`config.mk`:
```
export PLATFORM = ihp-sg13g2
export DESIGN_NAME = get_stream_buf
export DESIGN_NICKNAME = d
export VERILOG_FILES = /design/src/rtl/hpu_pkg.sv /design/src/rtl/sync_fifo_ram.sv /design/src/rtl/get_stream_buf.sv
export SDC_FILE = /design/constraint.sdc
export NUM_CORES = 1
export LEC_CHECK = 0
export BUFFER_PORTS_ARGS = -buffer_cell sg13g2_buf_4
export CAP_MARGIN = 0
export CORE_AREA = 20 20 338 341
export DETAILED_ROUTE_END_ITERATION = 16
export DIE_AREA = 0 0 358 361
export GPL_TIMING_DRIVEN = 0
export PLACE_DENSITY = 0.64
export SLEW_MARGIN = 20
export SYNTH_ARGS = -nofsm -noshare
export SYNTH_HDL_FRONTEND = slang
export SYNTH_SLANG_ARGS = --single-unit
```
`constraint.sdc`:
```
create_clock -name clk -period 1.4 [get_ports clk]
set_input_delay 0 -clock clk [delete_from_list [all_inputs] [get_ports clk]]
set_output_delay 0 -clock clk [all_outputs]
set_load 0.02 [all_outputs]
```
`src/rtl/hpu_pkg.sv`:
```
// Shared defaults and the stream word layout for the get-side input path.
package hpu_pkg;

    localparam int DATA_W_DEF = 32;
    localparam int DEPTH_DEF  = 16;
    localparam int CNT_W_DEF  = 16;

    typedef struct packed {
        logic                  last;
        logic [DATA_W_DEF-1:0] data;
    } stream_word_t;

endpackage

```
`src/rtl/sync_fifo_ram.sv`:
```
// FIFO storage with write/read pointers; head entry is visible combinationally (FWFT).
module sync_fifo_ram #(
    parameter int W     = 33,
    parameter int DEPTH = 16
) (
    input  logic         clk,
    input  logic         clr,
    input  logic         wr_en,
    input  logic [W-1:0] wr_data,
    input  logic         rd_en,
    output logic [W-1:0] rd_data
);

    localparam int PW = $clog2(DEPTH);

    logic [W-1:0]  mem [DEPTH];
    logic [PW-1:0] wr_ptr;
    logic [PW-1:0] rd_ptr;

    // Pointers are exactly log2(DEPTH) bits so they wrap without compare logic.
    always_ff @(posedge clk) begin
        if (clr) begin
            wr_ptr <= '0;
            rd_ptr <= '0;
        end else begin
            if (wr_en) wr_ptr <= wr_ptr + PW'(1);
            if (rd_en) rd_ptr <= rd_ptr + PW'(1);
        end
    end

    always_ff @(posedge clk) begin
        if (wr_en) mem[wr_ptr] <= wr_data;
    end

    assign rd_data = mem[rd_ptr];

endmodule

```
`src/rtl/get_stream_buf.sv`:
```
// Input buffer ahead of the get stage: valid/ready slave, FIFO, occupancy, beat count, end-of-stream pulse.
module get_stream_buf
    import hpu_pkg::*;
#(
    parameter int DATA_W = DATA_W_DEF,
    parameter int DEPTH  = DEPTH_DEF,
    parameter int CNT_W  = CNT_W_DEF
) (
    input  logic                       clk,
    input  logic                       rst,
    input  logic                       run,
    input  logic                       gen,
    input  logic                       s_valid,
    output logic                       s_ready,
    input  logic [DATA_W-1:0]          s_data,
    input  logic                       s_last,
    output logic                       get_valid,
    input  logic                       get_ready,
    output logic [DATA_W-1:0]          get_data,
    output logic                       get_last,
    output logic [$clog2(DEPTH+1)-1:0] level,
    output logic [CNT_W-1:0]           beat_cnt,
    output logic                       stream_done
);

    localparam int LW = $clog2(DEPTH+1);

    logic          clr;
    logic          full;
    logic          push;
    logic          pop;
    logic          seen_last;
    logic [DATA_W:0] head;

    // Dropping run flushes exactly like reset so this stage and the get stage restart together.
    assign clr  = rst | ~run;
    assign full = (level == LW'(DEPTH));

    assign s_ready   = ~rst & run & ~gen & ~full & ~seen_last;
    assign get_valid = ~rst & run & (level != '0);
    assign push      = s_valid & s_ready;
    assign pop       = get_valid & get_ready;

    sync_fifo_ram #(
        .W     (DATA_W + 1),
        .DEPTH (DEPTH)
    ) u_fifo (
        .clk     (clk),
        .clr     (clr),
        .wr_en   (push),
        .wr_data ({s_last, s_data}),
        .rd_en   (pop),
        .rd_data (head)
    );

    assign get_last = head[DATA_W];
    assign get_data = head[DATA_W-1:0];

    always_ff @(posedge clk) begin
        if (clr) begin
            level       <= '0;
            beat_cnt    <= '0;
            seen_last   <= 1'b0;
            stream_done <= 1'b0;
        end else begin
            case ({push, pop})
                2'b10:   level <= level + LW'(1);
                2'b01:   level <= level - LW'(1);
                default: level <= level;
            endcase
            if (push && (beat_cnt != '1)) beat_cnt <= beat_cnt + CNT_W'(1);
            if (push && s_last) seen_last <= 1'b1;
            stream_done <= pop & get_last;
        end
    end

endmodule
```
== After elaboration in Yosys (flattened, before gate mapping) ==
Memory sizes are Yosys's and may differ from the RTL's. A register that Yosys moved wholly into a read port is not among the register bits.
Index checks and enable logic that the tools add are counted.

* Flip-flop bits (word level): 31
* Latch bits: 0
* Memory bits (writable): 528
* Memory bits (read-only): 0
* Bits of input ports: 39
* Output and inout port bits: 57
* Word-level logic and storage cells: 39
* Memories: 1

* Add/sub/neg operators: 5
* Multiply operators: 0
* Divide/modulo/power cells: 0
* $lt $le $gt $ge: 0
* Equality and inequality tests: 4
* Shifts and indexed selects: 0
* Multiplexer cells: 5
* Bitwise logic cells: 14
* Reduce and logical (&&, ||, !) cells: 4

{| class="wikitable"
|+ Memories
! memory !! words !! width !! read ports !! clocked after Yosys merged registers in !! write ports !! line !! text
|-
| u_fifo.mem || 16 || 33 || 1 || 1 || 1 || sync_fifo_ram.sv:16 || <nowiki>logic [W-1:0] mem [DEPTH];</nowiki>
|}

{| class="wikitable"
|+ Operator list
! cell !! number
|-
| adder 16 x 1 -> 16 bit (second input constant) || 1
|-
| inequality test 16 bit (second input constant) || 1
|-
| case mux 5 bit (2 select lines) || 1
|-
| adder 4 x 1 -> 4 bit (second input constant) || 2
|-
| bitwise AND 1 bit || 8
|-
| 2-to-1 mux 4 bit || 2
|-
| adder 5 x 1 -> 5 bit (second input constant) || 1
|-
| equality test 5 bit (second input constant) || 1
|-
| inverter 1 bit || 5
|-
| nonzero test 5 bit || 1
|-
| subtractor 5 x 1 -> 5 bit (second input constant) || 1
|-
| equality test 2 x 1 -> 1 bit (second input constant) || 1
|-
| equality test 2 bit (second input constant) || 1
|-
| logical AND 1 bit || 2
|-
| 2-to-1 mux 1 bit || 2
|-
| nonzero test 2 bit || 1
|-
| bitwise OR 1 bit || 1
|}

== Longest topological paths before layout ==
Gate-level depths: netlist of run 1.

* Depth after elaboration: 8
* Mapped depth: 10
* Gate-level depth less buffers: 5

== By module ==
From an unflattened synthesis of run 1, not the netlist that was laid out.

* Cell total of the unflattened synthesis: 1696
* Area total of the unflattened synthesis: 48538.1 sq um

{| class="wikitable"
|+ By module, submodules not included
! module !! instances !! cells an instance !! area each (sq um) !! seq. area each (sq um)
|-
| sync_fifo_ram || 1 || 1539 || 46056.0 || 26454.0
|-
| get_stream_buf || 1 || 157 || 2482.0 || 1126.7
|}

== Worst setup path before layout of run 1 ==
OpenSTA, ideal clock, no wires.

* Kind: flip-flop to flip-flop
* Start point: register beat_cnt[1]
* End point: register beat_cnt[11]
* Data arrival time: 1.247 ns
* Required time: 1.278 ns
* Path slack: 0.031 ns
* Stages on the path, launching flop included: 9
* Path buffers: 3
* Path through: dfrbpq_1 -> buf_4 -> and4_1 -> buf_2 -> nand3_1 -> nor3_1 -> buf_4 -> and4_1 -> mux2_1

* Longest elaborated chain between the ends: 2

{| class="wikitable"
|+ RTL lines
! what !! line !! text
|-
| from (decl) || get_stream_buf.sv:22 || <nowiki>output logic [CNT_W-1:0] beat_cnt,</nowiki>
|-
| from (signal assigned) || get_stream_buf.sv:71 || <nowiki>if (push && (beat_cnt != '1)) beat_cnt <= beat_cnt + CNT_W'(1);</nowiki>
|-
| parallel branches: the longest is 2 deep, another holds adder 16 x 1 -> 16 bit || n/a ||
|}

Parallel ways; which one is timed is not known.
A chain may end at the register's enable or synchronous reset.

==> results of run 1 <==
worst max-delay path by stage:
stage                        end
CTS                 get_data[31]
global route        get_data[31]
floorplan           beat_cnt[11]
global placement    get_data[15]
detailed placement  get_data[15]
finish              get_data[10]
area by class of cell:
cell class | count | area share
buffer | 194 | 0.0597
clock buffer | 98 | 0.0681
inverter | 8 | 0.000667
multi-input combinational | 861 | 0.271
sequential | 563 | 0.423
tie | 563 | 0.0626
timing repair buffer | 377 | 0.115
cells by family after synthesis:
family / count (synthesis) / synth area share
flops: 563 / 0.573
xor+xnor: 11 / 0.00332
other cells: 1 / 0.000151
buf+inv: 216 / 0.0605
compound gates: 28 / 0.00592
simple gates: 125 / 0.0256
mux: 697 / 0.331
worst reg2reg max path, delay by kind of cell, from the launching register on:
kind,cells,stage delay (ns)
buffers and inverters,6,0.63
DFF,1,0.19
muxes,1,0.18
and+or+nand+nor,3,0.32
registers in the layout (all words and copies together), names as in the netlist, named ones only:
name,count
u_fifo.wr_ptr,4
stream_done,1
level,5
u_fifo.mem,528
seen_last,1
beat_cnt,16
u_fifo.rd_ptr,4
per-stage QoR:
step	setup WS [ns]	hold WS [ns]	setup TNS [ns]
after floorplan	0.0308	0.0645	0
after detailed placement	-0.890	0.211	-170.79
after CTS	-0.226	0.0315	-6.03
after global routing	-0.308	0.0183	-28.99
after global placement	-0.414	0.215	-15.63
final	-0.129	0.0996	-2.86
layer usage:
layer   vias to the layer above  global-route usage  part of all wire
Metal1                     8193                   -                 -
Metal2                     7578               0.227              0.52
Metal3                      168               0.176              0.47
Metal4                        4            0.000875             0.012
Metal5                        -                   0           0.00054
cell usage after synthesis:
| master | instances |
|---|---|
| dfrbpq_1 | 563 |
| buf_4 | 15 |
| or3_1 | 1 |
| nor4_2 | 4 |
| a22oi_1 | 1 |
| nor2b_1 | 4 |
| mux4_1 | 165 |
| nor2_1 | 29 |
| nor3_1 | 11 |
| xnor2_1 | 6 |
| a21oi_1 | 12 |
| nand3b_1 | 3 |
| a21oi_2 | 1 |
| xor2_1 | 5 |
| or2_1 | 6 |
| buf_8 | 46 |
| buf_16 | 12 |
| and4_1 | 6 |
| a221oi_1 | 1 |
| nand2_2 | 1 |
| nand2_1 | 7 |
| tiehi | 1 |
| nor3_2 | 1 |
| a21o_1 | 5 |
| buf_1 | 112 |
| nand4_1 | 16 |
| nand3_1 | 13 |
| and3_1 | 2 |
| buf_2 | 23 |
| inv_1 | 8 |
| nor4_1 | 5 |
| nor2b_2 | 1 |
| and2_1 | 7 |
| nor2_2 | 3 |
| o21ai_1 | 8 |
| mux2_1 | 532 |
| nand2b_1 | 5 |
power by group through the flow:
stage	Sequential (W)	Combinational [W]	Clock [W]
2_1_floorplan	0.0223	0.000947	0
3_3_place_gp	0.0224	0.00141	0
3_5_place_dp	0.0224	0.00146	0
4_1_cts	0.0222	0.00156	0.0153
5_1_grt	0.0222	0.00173	0.0159
6_report	0.0222	0.00159	0.0152
repair_timing:
item                                    CTS  global route
endpoints found under the hold margin   237             0
resized for setup                       352           146
setup buffers                            39           118
endpoints found under the setup margin  468           436
pin swaps                                 9            21
hold buffers                             37             0
==> metrics, run 1 <==
outcome finished with violations; failing checks fanout limit, setup timing; Slowest cell on crit path mux4_1; router iterations before antenna repair 5; commonest non-fill, non-tap cell in the layout tiehi; worst-skew pair later-pin latency 0.34 ns; HP Start run; Hold Path Depth 6; unrepaired setup endpoints after global routing yes; Starting Density 0.477; Hold Crit Class in2reg; antenna-violating nets left 0; WL per Instance 38.8 um; worst path buffer plus inverter count 5; H-tree Lvls 4; Avg Synthesized Cell Area 29.3 um2; Total Nets Final 2695; Logic pwr share 0.041; FF-to-FF path depth 10; share of cells above drive strength 1 0.172; P_int 0.0331 W; # setup viols final 70; peak per-stage delay on the critical path 0.26 ns; 1st-iter DRT viols 720; clk sinks 563; Max FO, Critical Path 8; DR WL Metal3 48.3 mm; Layout Skew 0.00968 ns; Yosys reg bits 563; Max Cap Violations 0; core outline area 101000 um2; Worst EP required 1.40 ns; dpl hpwl 72.7 mm; WL final 103 mm; Final min period 1.53 ns; synth top area cells dfrbpq_1, mux2_1, mux4_1; R2R setup slack -0.03 ns; hold endpoint level[0]; Worst path top cell family by delay buffers and inverters; largest net degree at the start of global routing 17; FF-to-FF End u_fifo.mem[10][2]; standard-cell rows 84; clock buffer depth 3; Hold Fails Final Rpt 0; share of the synthesized area in the top cell type 0.573; P_leak 2890 nW; power after layout 0.0390 W; most frequent cells in the layout tiehi, dfrbpq_1, mux2_1; total grt overflow 0; Slew @ Worst Pin 0.307 ns; sw frac 0.152; sequential share of power 0.569; FF-to-FF Start seen_last; Final Cell Area 65300 um2; area of the multi-input gates 17700 um2; DIE HEIGHT 361 um; fillers 4261; Via-to-Cell Ratio 5.98; max-slew violation count 0; Synth cell types 37; Syn Inst Count 1641; Cell Count, Final, Fillers Out 2664; period utilisation layout 1.09; sequential share of the synthesized area 0.573; Crit path arrival time 1.53 ns; GR Util All Layers 0.100; Sequential cell area 27600 um2; initial antenna violation count 0; io pins 96; first-pass GRT wire length 143 mm; Port Buffers 62; gpl congestion 0.490; pins over their fanout limit 1; TritonCTS Buffers 88; WP depth 7; DRC 0; post-synthesis cell area 48100 um2; cell taking the most area after synthesis dfrbpq_1; P&R area growth vs syn 35.7%; Final Util 0.647; Die X 358 um; wl on Metal2 53.7 mm; Reg clk slew, reported paths 0.02 ns; clk root buf buf_16; final setup margin -0.129 ns; wire length on Metal4 1.25 mm; TritonCTS clock tree built; Crit. End Element output port; Synth warnings 1; Area after DPL 54000 um2; CP Class reg2out; routed via count 15943; Peak VDD IR 24300 uV; Ant. Diodes 0; total die area 129000 um2; Clk pwr share 0.390; tap cells 0; Placed Cells 2386; relative slew slack 0.877; Power Density 598 nW/um2; P_sw 0.00592 W; crit-path most repeated cell buf_8; vias in the first global route 17119; startpoint class of the critical path register; worst-path cell chain buf_8, buf_8, buf_2, buf_8, mux4_1, mux4_1, buf_4; maximum clock rate 0.654 GHz
No activity file was read; power rests on OpenSTA's default activity.
==> run 2: changes to the inputs <==
CORE_AREA = 20 20 368 371   (was 20 20 338 341)
DIE_AREA = 0 0 388 391   (was 0 0 358 361)
PLACE_DENSITY = 0.54   (was 0.64)
==> metrics, run 2 (same netlist as run 1, synthesis figures left out) <==
outcome finished with violations; failing checks fanout limit, setup timing; Starting Density 0.398 (-0.0788); Final Cell Area 63700 um2 (-2.5%); relative slew slack 0.873 (-0.00476); TritonCTS Buffers 88 (unchanged); P&R area growth vs syn 32.3%; routed via count 15296 (-4.1%); CP Class reg2out; 1st-iter DRT viols 685 (-4.9%); first-pass GRT wire length 146 mm (+2.0%); fillers 6078 (+43%); Area after DPL 54000 um2 (unchanged); Final min period 1.53 ns (-0.00352 ns); R2R setup slack 0 ns (+0.03 ns); P_leak 4160 nW (+44%); FF-to-FF End u_fifo.mem[12][2]; TritonCTS clock tree built; Die X 388 um (+8.4%); Power Density 613 nW/um2 (+2.5%); Hold Path Depth 5 (-1); Layout Skew 0.00747 ns (-0.00221 ns); io pins 96 (unchanged); GR Util All Layers 0.0876 (-0.0124); most frequent cells in the layout tiehi, dfrbpq_1, mux2_1; Placed Cells 2386 (unchanged); Worst EP required 1.40 ns (about the same); Largest register FFs 528 (unchanged); FF-to-FF path depth 11 (+1); DRC 0 (unchanged); clk sinks 563 (unchanged); Via-to-Cell Ratio 5.87 (-2.0%); worst-skew pair later-pin latency 0.34 ns (about the same); Hold Fails Final Rpt 0 (unchanged); # setup viols final 33 (-53%); worst path buffer plus inverter count 5 (unchanged); antenna-violating nets left 0 (unchanged); WL per Instance 39.6 um (+2.1%); total grt overflow 0 (unchanged); Peak VDD IR 10200 uV (-58%); core outline area 121000 um2 (+20%); Crit. End Element output port; Ant. Diodes 0 (unchanged); H-tree Lvls 4 (unchanged); worst-path cell chain buf_8, buf_16, buf_8, buf_16, mux4_1, mux4_1, buf_8; final setup margin -0.126 ns (+0.00352 ns); period utilisation layout 1.09 (-0.00251); maximum clock rate 0.655 GHz (+0.23%); Slowest cell on crit path mux4_1; Max FO, Critical Path 8 (unchanged); pins over their fanout limit 1 (unchanged); gpl congestion 0.485 (-1.1%); biggest regs u_fifo.mem x528, beat_cnt x16, level x5; max-slew violation count 0 (unchanged); initial antenna violation count 0 (unchanged); clk root buf buf_16; vias in the first global route 16837 (-1.6%); largest net degree at the start of global routing 17 (unchanged); share of cells above drive strength 1 0.161 (-0.0105); Reg clk slew, reported paths 0.02 ns (about the same); commonest non-fill, non-tap cell in the layout tiehi; Total Nets Final 2639 (-2.1%); Slew @ Worst Pin 0.319 ns (+0.0119 ns); tap cells 0 (unchanged); Hold Crit Class in2reg; total die area 152000 um2 (+17%); Cell Count, Final, Fillers Out 2608 (-2.1%); peak per-stage delay on the critical path 0.25 ns (about the same); FF-to-FF Start level[4]; dpl hpwl 75.7 mm (+4.2%); most flop-heavy register u_fifo.mem; startpoint class of the critical path register; crit-path most repeated cell buf_8; unrepaired setup endpoints after global routing yes; Worst path top cell family by delay multiplexers; router iterations before antenna repair 4 (-1); clock buffer depth 3 (unchanged); WL final 103 mm (about the same); Crit path arrival time 1.53 ns (about the same); Max Cap Violations 0 (unchanged); standard-cell rows 92 (+9.5%); Port Buffers 62 (unchanged); HP Start run; DIE HEIGHT 391 um (+8.3%); hold endpoint stream_done
==> run 2: worst min-delay path, delay by kind of cell <==
family	cells	cell delay, ns
buffers and inverters	2	0.15
AO/OA/AOI/OAI	1	0.13
AND/OR/NAND/NOR	2	0.15
==> run 2: area by class of cell <==
class	instances	area (um2)	share of cell area
sequential	563	27600	0.433
tie	563	4090	0.0642
inverter	8	43.5	0.000684
multi-input combinational	861	17700	0.278
buffer	194	3750	0.0589
clock buffer	98	4450	0.0698
timing repair buffer	321	6070	0.0953
==> run 2: per-stage QoR <==
step / util / hold WS, ns / setup TNS (ns) / setup WS [ns] / total power [W]
2_1_floorplan: - / 0.0645 / 0 / 0.0308 / 0.0233
3_3_place_gp: 0.439 / 0.240 / -22.64 / -0.499 / 0.0238
3_5_place_dp: 0.447 / 0.232 / -173.68 / -0.949 / 0.0238
4_1_cts: 0.513 / 0.0563 / -7.32 / -0.229 / 0.0392
5_1_grt: 0.527 / 0.0915 / -13.80 / -0.279 / 0.0399
6_report: 0.527 / 0.126 / -2.37 / -0.126 / 0.0390
==> run 2: how the worst max path moves through the flow <==
stage | startpoint | end | slack [ns] | cells after the start
floorplan | beat_cnt[1] | beat_cnt[11] | 0.03 | 8
global placement | register | get_data[22] | -0.50 | 6
detailed placement | register | get_data[22] | -0.95 | 8
CTS | register | get_data[31] | -0.23 | 7
global route | register | get_data[31] | -0.28 | 7
finish | register | get_data[31] | -0.13 | 7
==> run 2: timing repair <==
action                                  CTS  global route
hold endpoints to repair                241             0
hold buffers                             37             0
endpoints found under the setup margin  456           418
resized for setup                       377            63
setup buffers                            40            61
pin swaps                                 8            15
==> run 2: where the power goes <==
| part | internal, W | total (W) | switching, W |
|---|---|---|---|
| Sequential | 0.0221 | 0.0222 | 0.0000789 |
| Clock | 0.0102 | 0.0152 | 0.00505 |
| Combinational | 0.000834 | 0.00161 | 0.000773 |
==> run 2: per-layer routing <==
metal   vias to the layer above  global-route usage  wire length (um)
Metal1                     8053                   -                 -
Metal2                     7114               0.206             54900
Metal3                      129               0.149             47500
Metal4                        0                   0               885
Metal5                        -                   0                 0
==> run 3: changes to the inputs <==
clock period = 1.6 ns   (was 1.4 ns; I/O delays follow)
==> metrics, run 3 (same netlist as run 1, synthesis figures left out) <==
setup_tns -0.00512 ns (+2.37 ns); Crit. End Element register; most frequent cells in the layout tiehi, dfrbpq_1, mux2_1; Placed Cells 2386 (unchanged); total grt overflow 0 (unchanged); WL per Instance 40.0 um (+1.0%); io pins 96 (unchanged); Hold Fails Final Rpt 0 (unchanged); most flop-heavy register u_fifo.mem; share of cells above drive strength 1 0.152 (-0.00936); Largest register FFs 528 (unchanged); Worst EP required 1.81 ns (+0.41 ns); Final Cell Area 61400 um2 (-3.6%); startpoint class of the critical path input pin; max-slew violation count 0 (unchanged); 1st-iter DRT viols 622 (-9.2%); Die X 388 um (unchanged); relative slew slack 0.863 (-0.00993); Ant. Diodes 0 (unchanged); CP Class in2reg; Max FO, Critical Path 3 (-5); worst-skew pair later-pin latency 0.34 ns (about the same); commonest non-fill, non-tap cell in the layout tiehi; DIE HEIGHT 391 um (unchanged); maximum clock rate 0.623 GHz; total die area 152000 um2 (unchanged); Final min period 1.61 ns; clock buffer depth 3 (unchanged); hold slack 0.115 ns (-0.0113 ns); Slew @ Worst Pin 0.344 ns (+0.0249 ns); Starting Density 0.398 (unchanged); # setup viols final 1 (-97%); TritonCTS clock tree built; clk sinks 563 (unchanged); WL final 102 mm (-1.4%); Area after DPL 54000 um2 (unchanged); Peak VDD IR 13500 uV (+32%); first-pass GRT wire length 145 mm (-0.60%); failing checks fanout limit, setup timing; unrepaired setup endpoints after global routing yes; dpl hpwl 75.7 mm (unchanged); Hold Crit Class in2reg; Reg clk slew, reported paths 0.02 ns (about the same); final setup margin -0.00512 ns (+0.121 ns); Layout Skew 0.00754 ns (+0.0000669 ns); Max Cap Violations 0 (unchanged); pins over their fanout limit 1 (unchanged); GR Util All Layers 0.0872 (-0.000449); Crit path arrival time 1.82 ns (+0.29 ns); P_leak 4240 nW (+2.0%); biggest regs u_fifo.mem x528, beat_cnt x16, level x5; Port Buffers 62 (unchanged); vias in the first global route 16787 (-0.30%); antenna-violating nets left 0 (unchanged); largest net degree at the start of global routing 17 (unchanged); routed via count 15049 (-1.6%); P&R area growth vs syn 27.6%; tap cells 0 (unchanged); fillers 6231 (+2.5%); standard-cell rows 92 (unchanged); Via-to-Cell Ratio 5.91 (+0.82%); DRC 0 (unchanged); outcome finished with violations; Cell Count, Final, Fillers Out 2545 (-2.4%); core outline area 121000 um2 (unchanged); initial antenna violation count 0 (unchanged); period utilisation layout 1.00; H-tree Lvls 4 (unchanged); clk root buf buf_16; Final Util 0.508 (-0.0187); TritonCTS Buffers 88 (unchanged); gpl congestion 0.485 (unchanged); Power Density 555 nW/um2 (-9.4%); Total Nets Final 2576 (-2.4%); router iterations before antenna repair 4 (unchanged)
==> run 3: cell count changes in the layout (fill, tap and decap cells not counted), moves of 2 or more <==
cell      previous run  this run
nor2_2               7         5
buf_2               23        25
dfrbpq_1           555       561
nor2_1              25        27
buf_8               94       114
dfrbpq_2             8         2
nor3_1               8        10
buf_4               80        97
buf_1              187       142
nor3_2               4         2
buf_16             192       134
==> run 3: final cells by class <==
| class | instances | area (um2) | area share |
|---|---|---|---|
| buffer | 206 | 3430 | 0.0559 |
| clock buffer | 98 | 4450 | 0.0724 |
| inverter | 8 | 43.5 | 0.000709 |
| multi-input combinational | 861 | 17600 | 0.287 |
| sequential | 563 | 27600 | 0.449 |
| tie | 563 | 4090 | 0.0665 |
| timing repair buffer | 246 | 4180 | 0.0680 |
==> run 3: power by group <==
| group | total [W] | internal, W | switching [W] |
|---|---|---|---|
| clock | 0.0133 | 0.00889 | 0.00439 |
| sequential | 0.0194 | 0.0193 | 0.0000681 |
| combinational | 0.00139 | 0.000722 | 0.000672 |
| total | 0.0341 | 0.0290 | 0.00513 |
==> run 3: repair_timing <==
action,in CTS,in global routing
hold buffers,38,0
resized for setup,280,52
gates cloned,0,0
setup buffers,16,10
pin swaps,1,3
endpoints found under the setup margin,419,339
endpoints found under the hold margin,241,0
==> run 3: per-stage QoR <==
step           setup WS, ns  total power, W
6_report           -0.00512          0.0341
5_1_grt             -0.0685          0.0349
4_1_cts             -0.0298          0.0342
3_5_place_dp         -0.749          0.0209
3_3_place_gp         -0.299          0.0208
2_1_floorplan         0.231          0.0204
==> run 3: path summary, 6_finish.rpt <==
check / from / end / slack, ns / cells after the start
worst max-delay path: rst / level[4] / -0.005 / 10
worst max register to register: seen_last / u_fifo.mem[3][26] / 0.09 / 10
worst min-delay path: s_valid / u_fifo.wr_ptr[1] / 0.11 / 7
worst min register to register: u_fifo.mem[9][23] / u_fifo.mem[9][23] / 0.31 / 1
==> run 3: critical path: stages <==
cell           delay [ns]
dlygate4sd3_1        0.36
buf_4                0.08
nor2b_1              0.11
dlygate4sd3_1        0.41
buf_1                0.10
and4_1               0.17
a22oi_1              0.05
dlygate4sd3_1        0.39
xor2_1               0.10
nor2_1               0.05
==> run 3: metal layers <==
metal	up-vias	routed length, um	GRT usage
Metal2	7004	53500	0.204
Metal4	0	1150	0.000356
Metal5	-	0	0
Metal1	7928	-	-
Metal3	117	47100	0.149
